$ cat src/rtl/key_dir_scheduler.sv
// rtl/key_dir_scheduler.sv - keypress to one-move-per-tick snake direction scheduler
module key_dir_scheduler #(
    parameter int          DEPTH    = 4,
    parameter int          CW       = 3,
    parameter logic [7:0]  SC_UP    = 8'h1D,
    parameter logic [7:0]  SC_DOWN  = 8'h1B,
    parameter logic [7:0]  SC_LEFT  = 8'h1C,
    parameter logic [7:0]  SC_RIGHT = 8'h23
) (
    input  logic          CLK,
    input  logic          RESETn,
    input  logic          key_valid,
    input  logic [7:0]    key_code,
    input  logic          game_tick,
    input  logic          game_run,
    output logic [1:0]    dir,
    output logic          dir_valid,
    output logic [CW-1:0] q_count,
    output logic          overflow
);

    localparam int AW = (DEPTH > 1) ? $clog2(DEPTH) : 1;
    localparam logic [AW-1:0] PTR_ONE = 1;
    localparam logic [CW-1:0] CNT_ONE = 1;
    localparam logic [CW-1:0] CNT_FULL = CW'(DEPTH);

    typedef enum logic {IDLE, RUN} state_t;

    state_t        state;
    state_t        state_next;
    logic          key_q;
    logic [1:0]    mem [DEPTH];
    logic [AW-1:0] wr_ptr;
    logic [AW-1:0] rd_ptr;

    logic          press;
    logic          code_ok;
    logic [1:0]    code_dir;
    logic [1:0]    ref_dir;
    logic          legal;
    logic          full;
    logic          active;
    logic          flush;
    logic          push;
    logic          pop;
    logic          drop_full;

    // Decode the scancode and decide whether the press is a legal, pushable move
    always_comb begin
        code_ok  = 1'b1;
        code_dir = 2'b00;
        case (key_code)
            SC_UP:    code_dir = 2'b00;
            SC_DOWN:  code_dir = 2'b01;
            SC_LEFT:  code_dir = 2'b10;
            SC_RIGHT: code_dir = 2'b11;
            default:  code_ok  = 1'b0;
        endcase
        press     = key_valid & ~key_q;
        // Compare against the newest queued move so a burst cannot sneak in a reversal
        ref_dir   = (q_count != '0) ? mem[wr_ptr - PTR_ONE] : dir;
        legal     = code_ok && (code_dir != ref_dir) && (code_dir != (ref_dir ^ 2'b01));
        full      = (q_count == CNT_FULL);
        pop       = active && game_tick && (q_count != '0);
        push      = active && press && legal && (!full || pop);
        drop_full = active && press && legal && full && !pop;
    end

    // Next-state logic: IDLE keeps the FIFO flushed, leaving RUN flushes it too
    always_comb begin
        state_next = state;
        active     = 1'b0;
        flush      = 1'b0;
        case (state)
            IDLE: begin
                flush = 1'b1;
                if (game_run) state_next = RUN;
            end
            RUN: begin
                if (!game_run) begin
                    state_next = IDLE;
                    flush      = 1'b1;
                end else begin
                    active = 1'b1;
                end
            end
            default: state_next = IDLE;
        endcase
    end

    // State register and key level history for edge detection
    always_ff @(posedge CLK) begin
        if (!RESETn) begin
            state <= IDLE;
            key_q <= 1'b0;
        end else begin
            state <= state_next;
            key_q <= key_valid;
        end
    end

    // FIFO storage; contents are only ever read below the occupancy count
    always_ff @(posedge CLK) begin
        if (push) mem[wr_ptr] <= code_dir;
    end

    // FIFO pointers, occupancy, current direction and sticky overflow
    always_ff @(posedge CLK) begin
        if (!RESETn) begin
            wr_ptr    <= '0;
            rd_ptr    <= '0;
            q_count   <= '0;
            dir       <= 2'b11;
            dir_valid <= 1'b0;
            overflow  <= 1'b0;
        end else begin
            dir_valid <= pop;
            if (pop) dir <= mem[rd_ptr];
            if (drop_full) overflow <= 1'b1;
            if (flush) begin
                wr_ptr  <= '0;
                rd_ptr  <= '0;
                q_count <= '0;
            end else begin
                if (push) wr_ptr <= wr_ptr + PTR_ONE;
                if (pop)  rd_ptr <= rd_ptr + PTR_ONE;
                case ({push, pop})
                    2'b10:   q_count <= q_count + CNT_ONE;
                    2'b01:   q_count <= q_count - CNT_ONE;
                    default: q_count <= q_count;
                endcase
            end
        end
    end

endmodule

$ cat config.mk
export PLATFORM = asap7
export DESIGN_NAME = key_dir_scheduler
export DESIGN_NICKNAME = d
export VERILOG_FILES = /design/src/rtl/key_dir_scheduler.sv
export SDC_FILE = /design/constraint.sdc
export NUM_CORES = 1
export LEC_CHECK = 0
export BUFFER_PORTS_ARGS = -buffer_cell BUFx2_ASAP7_75t_R
export CORE_AREA = 1 1 8.5 8.7
export CORNER = TC
export CTS_CLUSTER_SIZE = 30
export DETAILED_ROUTE_END_ITERATION = 8
export DIE_AREA = 0 0 9.5 9.7
export HOLD_SLACK_MARGIN = 6.0
export SLEW_MARGIN = 15
export SYNTH_ARGS = -nofsm -noshare
export SYNTH_HDL_FRONTEND = slang
export SYNTH_SLANG_ARGS = --single-unit
$ cat constraint.sdc
# times in ps, capacitances in fF
create_clock -name CLK -period 480 [get_ports CLK]
set_input_delay 96 -clock CLK [delete_from_list [all_inputs] [get_ports CLK]]
set_output_delay 96 -clock CLK [all_outputs]
set_load 3 [all_outputs]
**Yosys cells after proc, flatten, opt, wreduce, memory -nomap -nowiden**

Memories as Yosys holds them, arrays and structs flattened. A register that Yosys moved wholly into a read port is not among the register bits.
Cells that the tools add are included.

- Register bits: 11
- Memory bits (writable): 8
- Output and inout port bits: 7
- Memories kept: 1

- Add/subtract/negate cells: 5
- Equality and inequality tests: 9
- Muxes and demuxes: 10
- Bitwise gates (word level): 5
- Reductions and logical operators: 17

Memories:

| memory | words | bits a word | read ports | clocked after Yosys merged registers in | wr ports | RTL line | source |
|---|---|---|---|---|---|---|---|
| mem | 4 | 2 | 2 | 1 | 1 | 32 | `logic [1:0] mem [DEPTH];` |

Operators by type and width:

| kind | number |
|---|---|
| 8-bit by 5-bit equality test with 1-bit output, second input constant | 3 |
| 1-bit logical AND | 9 |
| 8-bit by 6-bit equality test with 1-bit output, second input constant | 1 |
| 1-bit two-way mux | 6 |
| 2-bit case mux with 3 select lines | 1 |
| 3-bit case mux with 2 select lines | 1 |
| 2-bit by 1-bit adder with 2-bit output, second input constant | 2 |
| 2-bit inequality test | 2 |
| 1-bit NOT | 4 |
| 4-bit OR reduction | 1 |
| 3-bit by 1-bit adder with 3-bit output, second input constant | 1 |
| 3-bit equality test, second input constant | 1 |
| 1-bit logical NOT | 3 |
| 3-bit nonzero test | 1 |
| 3-bit by 1-bit subtractor with 3-bit output, second input constant | 1 |
| 2-bit by 1-bit equality test with 1-bit output, second input constant | 1 |
| 2-bit equality test, second input constant | 1 |
| 2-bit two-way mux | 1 |
| 1-bit case mux with 2 select lines | 1 |
| 2-bit nonzero test | 1 |
| 2-bit OR reduction | 1 |
| 2-bit by 1-bit subtractor with 2-bit output, second input constant | 1 |
| 1-bit bitwise AND | 1 |
| 1-bit logical OR | 1 |

**Depth between registers and ports, before layout**

Gate-level depths: netlist of run 1.
An unclocked memory read counts as a cell.

- Depth after elaboration: 10
- Depth in mapped cells: 9
- Depth with buffers taken out: 7

**Least setup slack after synthesis of run 1**

OpenSTA, ideal clock, no wires.

- Path kind: input to register
- Start: input key_code[5]
- End: memory mem[3][1]
- Library setup time: 21.1 ps
- Arrival time: 317.0 ps
- Slack: 141.8 ps
- Stages on the path: 8
- Buffers on the path: 1
- Path through: INVx1 -> AND4x1 -> AOI22x1 -> OR3x2 -> AO21x2 -> BUFx12f -> OA21x2 -> AOI21x1

- Word-level cells in the longest chain between the ends: 9
- Elaborated cells on any way between the ends: 15

Ends and longest elaborated chain:

| element | RTL line | source |
|---|---|---|
| start, declared | 13 | `input logic [7:0] key_code,` |
| 8-bit by 6-bit equality test with 1-bit output or 8-bit by 5-bit equality test with 1-bit output (tied branches) | 52 | `case (key_code)` |
| 2-bit case mux with 3 select lines or 4-bit OR reduction (tied branches) | n/a |  |
| 2-bit inequality test or 1-bit two-way mux (tied branches) | 62, 52 |  |
| 1-bit logical AND (2 in series) | 62 | `legal = code_ok && (code_dir != ref_dir) && (code_dir != (ref_dir ^ 2'b01));` |
| 1-bit logical AND (2 in series) | 65 | `push = active && press && legal && (!full \|\| pop);` |
| 1-bit two-way mux | 104 | `if (push) mem[wr_ptr] <= code_dir;` |
| 1-bit two-way mux (implied by the code) | 104 |  |
| end, declared | 32 |  |

Several ways; a longest one is shown, not always the timed one.

**Worst setup path after layout of run 1**

- Start: register q_count[0]
- End: register wr_ptr[0]

- Word-level cells in the longest chain between the ends: 7
- Elaborated cells on any way between the ends: 13

Ends and longest elaborated chain:

| element | RTL line | source |
|---|---|---|
| start, declared | 18 | `output logic [CW-1:0] q_count,` |
| start signal, assigned | 128 | `2'b10: q_count <= q_count + CNT_ONE;` |
| start signal, assigned | 129 | `2'b01: q_count <= q_count - CNT_ONE;` |
| start signal, assigned | 130 | `default: q_count <= q_count;` |
| 3-bit nonzero test | 61, 64 |  |
| 2-bit two-way mux | 61 | `ref_dir = (q_count != '0) ? mem[wr_ptr - PTR_ONE] : dir;` |
| 2-bit inequality test or 1-bit NOT (tied branches) | n/a |  |
| 1-bit logical AND or 2-bit inequality test (tied branches) | 62 |  |
| 1-bit logical AND | 62 |  |
| 1-bit logical AND | 65 |  |
| 1-bit logical AND * | 65 |  |
| end signal, assigned | 125 | `if (push) wr_ptr <= wr_ptr + PTR_ONE;` |
| end, declared | 33 | `logic [AW-1:0] wr_ptr;` |

Every way passes the cells marked *; elsewhere a longest branch is shown, timed or not.
A chain may end at the register's enable or synchronous reset.

==> impl_results.md, run 1 <==
- Status: complete, no violations
- Hold WC Path Type: input pin to register
- Clk slew on worst S/H paths: 40 ps
- # hold bufs at CTS: 0
- NetSw: 0.0199 mW
- Syn nets: 168
- Fillers: 292
- Logic gate share of total power: under 10%
- Slew at the pin closest to its max-slew limit: 84.9 ps
- Vias in the first global route: 1181
- Ys async rst share: 0%
- Critical R2R Launch: q_count[0]
- Slew headroom: 73.5%
- Nets: 187
- Crit path kind: register to register
- Register share of total power: approximately 58%
- Post-Layout Cell Count: between 200 and 250
- Synth top area share: around a third
- Ratio of cells with drive above 1 in the final layout: 39.9%
- Row Count: 28
- Max-cap violations: 0
- Ys flop type: DFFHQNx1
- Hold Path End: dir[0]
- DRT Pass-1 Iters: 3
- Final setup violation count: 0
- Flop2flop setup slack: 138 ps
- CTS buffer count: 3
- Leading area contributor after synthesis: DFFHQNx1
- CTS tree: done
- Arr. time, crit path: 381 ps
- Cells after Synth: 155
- H-Tree Depth: 1
- WL final: 290 µm
- N_diodes: 0
- Total GRT Usage: 4.08%
- Drt initial violations: 19
- Worst Hold Launch: RESETn
- Placed Instances: 225
- Die Wd: 9.50 µm
- Period utilization: 71.2%
- I/O Buffers: 19
- Worst Hold Path Cells: 2
- M4 wire length: around 18 µm
- Die Ht: ~9.7 µm
- Clk network pwr share: 35.9%
- Grt ovf: 0
- Root Driver: BUFx2
- WP data required: between 500 and 600 ps
- Clk buf depth: 2
- Setup Fix Bufs, Post-CTS: 0
- DRC Markers: 0
- Endpoints failing hold: 0
- Post-route setup TNS: 0 ps
- Worst clock skew: 5.14 ps
- Commonest cells post-synth: 25 x INVx1, 21 x DFFHQNx1, 14 x OA21x2
- Ranking of synthesized cells by area: DFFHQNx1 32%, OA21x2 7.5%, NAND2x1 6.0%
- Resized cells post-CTS: 0
- Core area: roughly 56 µm²
- Worst-path fanout max: 16
- Max VDD drop: 1.09 mV
- Largest net degree at the start of global routing: 17
- Type of origin of the critical path: register
- Wl on M2: 135 µm
- Routed M3 length: between 100 and 150 µm
- Mean Syn Cell Area: 0.123 µm²
- Io pins: 20
- Final ANT Viol Nets: 0
- Slew Limit Fails: 0
- Register bit count reported by yosys: 21
- Synthesized area: 19.1 µm²
- Switching share of power: 22.3%
- FF-to-FF End: wr_ptr[0]
- Crit end category: register
- Internal power: between 0.06 and 0.07 mW
- Initial core utilization: 33.8%
- RSZ-0062 raised after global routing: no
- Synth Warn #: 1
- Pwr per Cell Area: 4100 nW/µm²
- Die area: 92.2 µm²
- Post-synthesis sequential area ratio: 32.1%
- Minimum clock period: 342 ps
- Vias: 1266
- Fmax achieved: between 2000 and 3000 MHz
- Count leader, synth: INVx1
- Static leakage: roughly 21 nW
- First-pass GRT wire length: 497 µm
- Clock sinks: 21
- Detailed placement HPWL: 233 µm
- Synth unique cells: 30
- Top sig layer: M5
- Layout Area Growth over Synthesis: 14.3%
- Wire per inst: 1.27 µm
- Clock Latency Late Sink: 49 ps
- Vias per cell: 5.53
- Worst reg-to-reg path cell count: 7
- RePlAce Congestion: around 0.48
[power by group through the flow]
stage	Sequential (mW)	Clock [mW]	Combinational [mW]
3_3_place_gp	0.0541	0	0.00556
6_report	0.0517	0.0320	0.00553
3_5_place_dp	0.0541	0	0.00557
4_1_cts	0.0517	0.0323	0.00558
5_1_grt	0.0517	0.0337	0.00589
2_1_floorplan	0.0541	0	0.00275
[sequential cells by signal, summed over array words and instances, names as in the netlist]
register / flops
mem: 8
q_count: 3
dir: 2
rd_ptr: 2
wr_ptr: 2
dir_valid: 1
key_q: 1
overflow: 1
state: 1
[worst max-delay path, cell delays in order (launching register included)]
cell and delay [ps]:
DFFHQNx1 92, AND3x4 44, NAND2x1 9, OA31x2 32, OR3x2 43, AO21x2 52, XNOR2x2 39, AND2x2 19
[cells by family (layout without fill, tap and decap cells)]
kind of cell / after synthesis / count (layout) / share of synthesized area, %
XOR/XNOR: 4 / 4 / 3.37
AO/OA/AOI/OAI: 40 / 40 / 23.9
flip-flops: 21 / 21 / 32.1
AND/OR/NAND/NOR: 60 / 60 / 31.1
buffers and inverters: 30 / 48 / 9.49
[metal layers]
layer / vias up / track usage, %
M1: 557 / -
M5: 0 / 1.89
M6: 0 / 0
M4: 12 / 1.22
M2: 654 / 9.68
M7: - / 0
M3: 43 / 7.24
[cell usage in the layout, fill, tap and decap left out, types with 4 or more instances in the layout]
cell type,n
OA211x2,7
DFFHQNx1,21
BUFx2,22
AO21x1,7
OR3x1,6
AND3x1,9
NAND2x1,13
AOI21x1,4
OA21x2,14
NOR2x1,5
INVx1,25
AND2x2,11
AND4x1,5
[per-stage QoR]
step	util (%)	area [µm²]	worst slack, ps	hold WS [ps]	power, mW
4_1_cts	38.7	21.8	137	59.8	0.0896
3_5_place_dp	37.9	21.4	103	65.5	0.0597
2_1_floorplan	-	19.1	142	62.9	0.0568
5_1_grt	38.7	21.8	127	59.5	0.0913
3_3_place_gp	37.9	21.4	106	65.6	0.0596
6_report	38.7	21.8	138	59.9	0.0893
[worst max-delay path by stage]
stage,start,endpoint,depth (start not counted)
after floorplan,key_code[5],mem[3][1],8
after global placement,key_code[0],wr_ptr[0],8
after detailed placement,key_code[5],wr_ptr[0],8
after CTS,q_count[0],wr_ptr[0],7
after global routing,q_count[0],wr_ptr[0],7
final,q_count[0],wr_ptr[0],7
[layout make-up]
| class | count | area, µm² | area share, % |
|---|---|---|---|
| multi-input combinational | 104 | 11.1 | 51.1 |
| clock buffer | 4 | 0.423 | 1.94 |
| sequential | 21 | 6.12 | 28.1 |
| tap | 56 | 1.63 | 7.50 |
| timing repair buffer | 19 | 1.39 | 6.36 |
| inverter | 25 | 1.09 | 5.02 |
Note: power is estimated with default switching activity, not from simulation.
==> run 2, diff against run 1 <==
==> constraint.sdc (replaced) <==
# times in ps, capacitances in fF
create_clock -name CLK -period 280 [get_ports CLK]
set_input_delay 56 -clock CLK [delete_from_list [all_inputs] [get_ports CLK]]
set_output_delay 56 -clock CLK [all_outputs]
set_load 3 [all_outputs]
==> run 2 against run 1 <==
  * The flow now finishes with violations (negative setup slack)
  * Setup slack lost 150 ps
  * Maximum frequency grew 15%
  * Sequential share of layout area shrank 3.0 points
  * Critical path type unchanged
  * Largest power group unchanged
==> impl_results.md, run 2 (synthesized netlist as in run 1, its figures left out) <==
- Status: finished, violations left
- Failing checks: negative setup slack
- Hold Path End: dir[1]
- Grt ovf: 0 (unchanged)
- Initial core utilization: 33.8% (unchanged)
- Layout Area Growth over Synthesis: 27.8%
- I/O Buffers: 19 (unchanged)
- Placed Instances: 248 (+10%)
- Detailed placement HPWL: 257 µm (+10%)
- Worst reg-to-reg path cell count: 7 (unchanged)
- Final setup violation count: 14 (+14)
- Die Ht: 9.70 µm (unchanged)
- Die area: 92.2 µm² (unchanged)
- Commonest non-fill, non-tap cell in the layout: INVx1
- Minimum clock period: 297 ps (-45.3 ps)
- DRT Pass-1 Iters: 2 (-1)
- Final Worst Setup Slack: -16.6 ps (-155 ps)
- Period utilization: 106% (+35 points)
- Static leakage: 26.8 nW (+26%)
- First-pass GRT wire length: 555 µm (+12%)
- Pwr per Cell Area: 6370 nW/µm² (+55%)
- Vias: 1375 (+8.6%)
- Core area: 56.3 µm² (unchanged)
- Fmax achieved: 3370 MHz (+15%)
- Vias in the first global route: 1292 (+9.4%)
- Clock Latency Late Sink: 48 ps (about the same)
- Placement Setup Slack: -25.2 ps (-128 ps)
- Worst Hold Path Cells: 2 (unchanged)
- Drt initial violations: 4 (-15)
- Final hold slack: 20.1 ps (-39.8 ps)
- WP data required: 321 ps (-198 ps)
- Clk buf depth: 2 (unchanged)
- Worst Hold Launch: RESETn
- Largest regs: mem (8), q_count (3)
- Type of origin of the critical path: register
- Final ANT Viol Nets: 0 (unchanged)
- Worst-path fanout max: 8 (-8)
- Max VDD drop: 1.59 mV (+46%)
- CTS tree: done
- Post-layout instance area: 24.3 µm² (+12%)
- N_diodes: 0 (unchanged)
- Wire per inst: 1.27 µm (+0.33%)
- Vias per cell: 5.39 (-2.5%)
- Clock sinks: 21 (unchanged)
- Critical R2R Launch: wr_ptr[0]
- Critical path startpoint: wr_ptr[0]
- Total GRT Usage: 4.64% (+0.56 points)
- Slew at the pin closest to its max-slew limit: 65.0 ps (-19.9 ps)
- Largest net degree at the start of global routing: 13 (-4)
- Crit end category: register
- Hold WC Path Type: input pin to register
- DRC Markers: 0 (unchanged)
- Crit path kind: register to register
- Clk slew on worst S/H paths: 38 ps (-2 ps)
- FF-to-FF End: wr_ptr[0]
- RSZ-0062 raised after global routing: yes
- Most flops, register: mem
- Number of flip-flops in the largest register: 8 (unchanged)
- Post-Layout Cell Count: 255 (+11%)
- Slew headroom: 79.7% (+6.2 points)
- Worst clock skew: 3.97 ps (-1.17 ps)
- Slew Limit Fails: 0 (unchanged)
- Final Core Density: 43.2% (+4.6 points)
- WL final: 324 µm (+12%)
- Root Driver: BUFx2
- Endpoints failing hold: 0 (unchanged)
- Die Wd: 9.50 µm (unchanged)
- Placed Area: 23.4 µm² (+9.8%)
- CTS buffer count: 3 (unchanged)
- Arr. time, crit path: 338 ps (-43 ps)
- H-Tree Depth: 1 (unchanged)
- Flop2flop setup slack: -17 ps (-155 ps)
- Io pins: 20 (unchanged)
- RePlAce Congestion: 0.488 (+1.0%)
- Most frequent cells in the layout: 25 x INVx1, 23 x BUFx3, 22 x BUFx2, 21 x DFFHQNx1, 14 x OA21x2
- Row Count: 28 (unchanged)
- Nets: 213 (+14%)
- Ratio of cells with drive above 1 in the final layout: 48.2% (+8.4 points)
- Max-cap violations: 0 (unchanged)
## run 2: per-layer routing
layer  vias to the layer above  GRT usage, %  wire, µm
M4                          11          1.17        18
M7                           -             0         0
M6                           0             0         0
M5                           0          2.34        14
M2                         716          11.0       144
M3                          37          8.27       146
M1                         611             -         -
## run 2: cell type report
type | count | area (µm²)
Fill cell | 277 | 32.0
Clock buffer | 4 | 0.423
Timing Repair Buffer | 44 | 3.69
Tap cell | 56 | 1.63
Inverter | 25 | 1.09
Multi-Input combinational cell | 105 | 11.4
Sequential cell | 21 | 6.12
## run 2: where the power goes
part	switching, mW	internal, mW	total (mW)
sequential	0.000273	0.0884	0.0886
combinational	0.00549	0.00601	0.0115
clock	0.0288	0.0260	0.0548
## run 2: worst max-delay path by stage
stage | to | slack [ps] | cells after the start
after floorplan | mem[3][1] | -29 | 8
after global placement | wr_ptr[0] | -22 | 7
after global routing | wr_ptr[0] | -22 | 7
after CTS | wr_ptr[0] | -16 | 7
final | wr_ptr[0] | -17 | 7
after detailed placement | wr_ptr[0] | -25 | 7
## run 2: worst max-delay path: stages (launching register included)
cell and delay, ps:
DFFHQNx1 75, NAND2x1 13, OA211x2 38, OA31x2 31, OR3x2 39, AO21x2 39, XNOR2x2 34, AND2x2 19
## run 2: stage by stage
| stage | power, mW | setup TNS (ps) |
|---|---|---|
| final | 0.155 | -148 |
| after global routing | 0.158 | -247 |
| after CTS | 0.156 | -144 |
| after detailed placement | 0.104 | -209 |
| after global placement | 0.104 | -173 |
| after floorplan | 0.0974 | -266 |
## run 2: what timing repair did
action,4_1_cts,5_1_grt
gates cloned,1,0
gates resized for setup,3,0
setup endpoints to repair,13,14
pin swaps,2,0
hold buffers,0,0
setup buffers,1,1
==> run 3, diff against run 2 <==
--- a/config.mk
+++ b/config.mk
@@ -12,6 +12,7 @@
 export DETAILED_ROUTE_END_ITERATION = 8
 export DIE_AREA = 0 0 9.5 9.7
 export HOLD_SLACK_MARGIN = 6.0
+export SKIP_LAST_GASP = 1
 export SLEW_MARGIN = 15
 export SYNTH_ARGS = -nofsm -noshare
 export SYNTH_HDL_FRONTEND = slang
==> run 3 against run 2 <==
  * The run still ends with negative setup slack unresolved
  * Non-clock buffer count unchanged
  * Global-route usage unchanged
  * Flip-flop and latch count unchanged
  * First-iteration DRC count unchanged
  * Utilization down 0.10 points
  * Sequential share of layout area up 0.060 points
  * Maximum frequency up 0.12%
  * Combinational power about the same
  * Die area unchanged
  * Critical path depth unchanged
  * Register-to-register slack about the same
  * Hold slack about the same
  * Critical endpoint unchanged
==> impl_results.md, run 3 (synthesized netlist as in run 1, its figures left out) <==
- Register share of total power: 57.2% (about the same)
- NetSw: 0.0346 mW (about the same)
- Slew Limit Fails: 0 (unchanged)
- Arr. time, crit path: 337 ps (about the same)
- Pwr per Cell Area: 6380 nW/µm² (+0.25%)
- Die area: 92.2 µm² (unchanged)
- Internal power: 0.120 mW (unchanged)
- Most frequent cells in the layout: 25 x INVx1, 24 x BUFx3, 22 x BUFx2, 21 x DFFHQNx1, 14 x OA21x2
- CTS buffer count: 3 (unchanged)
- Wl on M2: 144 µm (unchanged)
- Clock Latency Late Sink: 48 ps (about the same)
- Core area: 56.3 µm² (unchanged)
- Crit end category: register
- Crit path kind: register to register
- Clk network pwr share: 35.4% (about the same)
- Number of flip-flops in the largest register: 8 (unchanged)
- Post-route setup TNS: -145 ps (+3.36 ps)
- Hold WC Path Type: input pin to register
- M4 wire length: 18 µm (unchanged)
- RePlAce Congestion: 0.488 (unchanged)
- DRT Pass-1 Iters: 2 (unchanged)
- Final Worst Setup Slack: -16.2 ps (+0.360 ps)
- Io pins: 20 (unchanged)
- Crit-path cells: NAND2x1, OA211x2, OA31x2, OR3x2, AO21x2, XNOR2x2, AND2x2
- Largest regs: mem (8), q_count (3)
- Period utilization: 106% (-0.13 points)
- Minimum clock period: 296 ps (-0.360 ps)
- Static leakage: 26.6 nW (-0.75%)
- Reg area: 6.12 µm² (unchanged)
- Layout Area Growth over Synthesis: 27.5%
- CP max stage cell: DFFHQNx1
- First-pass GRT wire length: 555 µm (unchanged)
- Grt ovf: 0 (unchanged)
- Most flops, register: mem
- CP Buf/Inv Count: 0 (unchanged)
- Die Wd: 9.50 µm (unchanged)
- Ratio of cells with drive above 1 in the final layout: 48.2% (unchanged)
- Status: finished, violations left
- Vias: 1379 (+0.29%)
- Worst-path fanout max: 8 (unchanged)
- DRC Markers: 0 (unchanged)
- Multi-input gate area: 11.4 µm² (unchanged)
- H-Tree Depth: 1 (unchanged)
- Slew headroom: 79.7% (unchanged)
- Logic gate share of total power: 7.4% (about the same)
- Placed Area: 23.4 µm² (unchanged)
- Final Core Density: 43.1% (-0.10 points)
- Vias in the first global route: 1292 (unchanged)
- CP delay by family, top: compound AO/OA/AOI/OAI gates
- Worst clock skew: 3.95 ps (-0.0242 ps)
- Nets: 213 (unchanged)
- CTS tree: done
- Slowest stage delay, CP: 74 ps (about the same)
- Post-layout instance area: 24.3 µm² (-0.24%)
- Final ANT Viol Nets: 0 (unchanged)
- Clock sinks: 21 (unchanged)
- Die Ht: 9.70 µm (unchanged)
- Largest net degree at the start of global routing: 13 (unchanged)
- I/O Buffers: 19 (unchanged)
- Endpoints failing hold: 0 (unchanged)
- Switching share of power: 22.3% (about the same)
- Root Driver: BUFx2
- Type of origin of the critical path: register
- Drt initial violations: 4 (unchanged)
- Failing checks: negative setup slack
- Detailed placement HPWL: 257 µm (unchanged)
- WL final: 324 µm (unchanged)
- N_diodes: 0 (unchanged)
- Clk slew on worst S/H paths: 38 ps (about the same)
- Max-cap violations: 0 (unchanged)
- RSZ-0062 raised after global routing: yes
- Clk buf depth: 2 (unchanged)
- Commonest non-fill, non-tap cell in the layout: INVx1
- Slew at the pin closest to its max-slew limit: 65.0 ps (unchanged)
- Final setup violation count: 14 (unchanged)
- Fillers: 276 (-0.36%)
- Wire per inst: 1.27 µm (unchanged)
- Vias per cell: 5.41 (+0.29%)
- WP data required: 321 ps (about the same)
- Max VDD drop: 1.59 mV (about the same)
- Initial core utilization: 33.8% (unchanged)
- Row Count: 28 (unchanged)
- Total GRT Usage: 4.64% (unchanged)
- Fmax achieved: 3380 MHz (+0.12%)
- Routed M3 length: 147 µm (+0.68%)
## run 3: path summary, 6_finish.rpt
| path | slack, ps | startpoint | endpoint | cells past startpoint |
|---|---|---|---|---|
| worst max-delay path | -16 | wr_ptr[0] | wr_ptr[0] | 7 |
| worst min-delay path | 20 | RESETn | dir[1] | 2 |
| worst max register to register | -16 | wr_ptr[0] | wr_ptr[0] | 7 |
| worst min register to register | 64 | dir[0] | dir[0] | 2 |
## run 3: final cells by class
cell class	count	share of cell area, %
multi-input combinational	105	46.9
sequential	21	25.2
timing repair buffer	44	14.9
tap	56	6.72
inverter	25	4.50
clock buffer	4	1.74
## run 3: timing repair
item	4_1_cts	5_1_grt
setup endpoints to repair	13	14
hold endpoints to repair	0	0
resized for setup	2	0
setup buffers	1	1
gates cloned	1	0
pin swaps	2	0
hold buffers	0	0
## run 3: power groups by stage
stage | Sequential, mW | Combinational [mW] | Clock, mW
floorplan | 0.0927 | 0.00470 | 0
global placement | 0.0927 | 0.0115 | 0
detailed placement | 0.0927 | 0.0115 | 0
CTS | 0.0886 | 0.0115 | 0.0559
global route | 0.0886 | 0.0121 | 0.0577
finish | 0.0886 | 0.0115 | 0.0549
## run 3: through the flow
| stage | worst slack [ps] | hold slack (ps) | power (mW) | cells |
|---|---|---|---|---|
| final | -16.2 | 20.1 | 0.155 | 255 |
| after global routing | -22.3 | 19.1 | 0.158 | 255 |
| after detailed placement | -25.2 | 66.3 | 0.104 | 248 |
| after floorplan | -29.3 | 52.1 | 0.0974 | 155 |
| after CTS | -16.2 | 18.5 | 0.156 | 254 |
| after global placement | -22.0 | 65.2 | 0.104 | 248 |
## run 3: routing by layer
metal  vias to the layer above  track usage (%)  share of wire (%)
M7                           -                0                  0
M6                           0                0                  0
M5                           0             2.34                4.3
M4                          11             1.17                5.6
M3                          39             8.27                 45
M2                         718             11.0                 44
M1                         611                -                  -
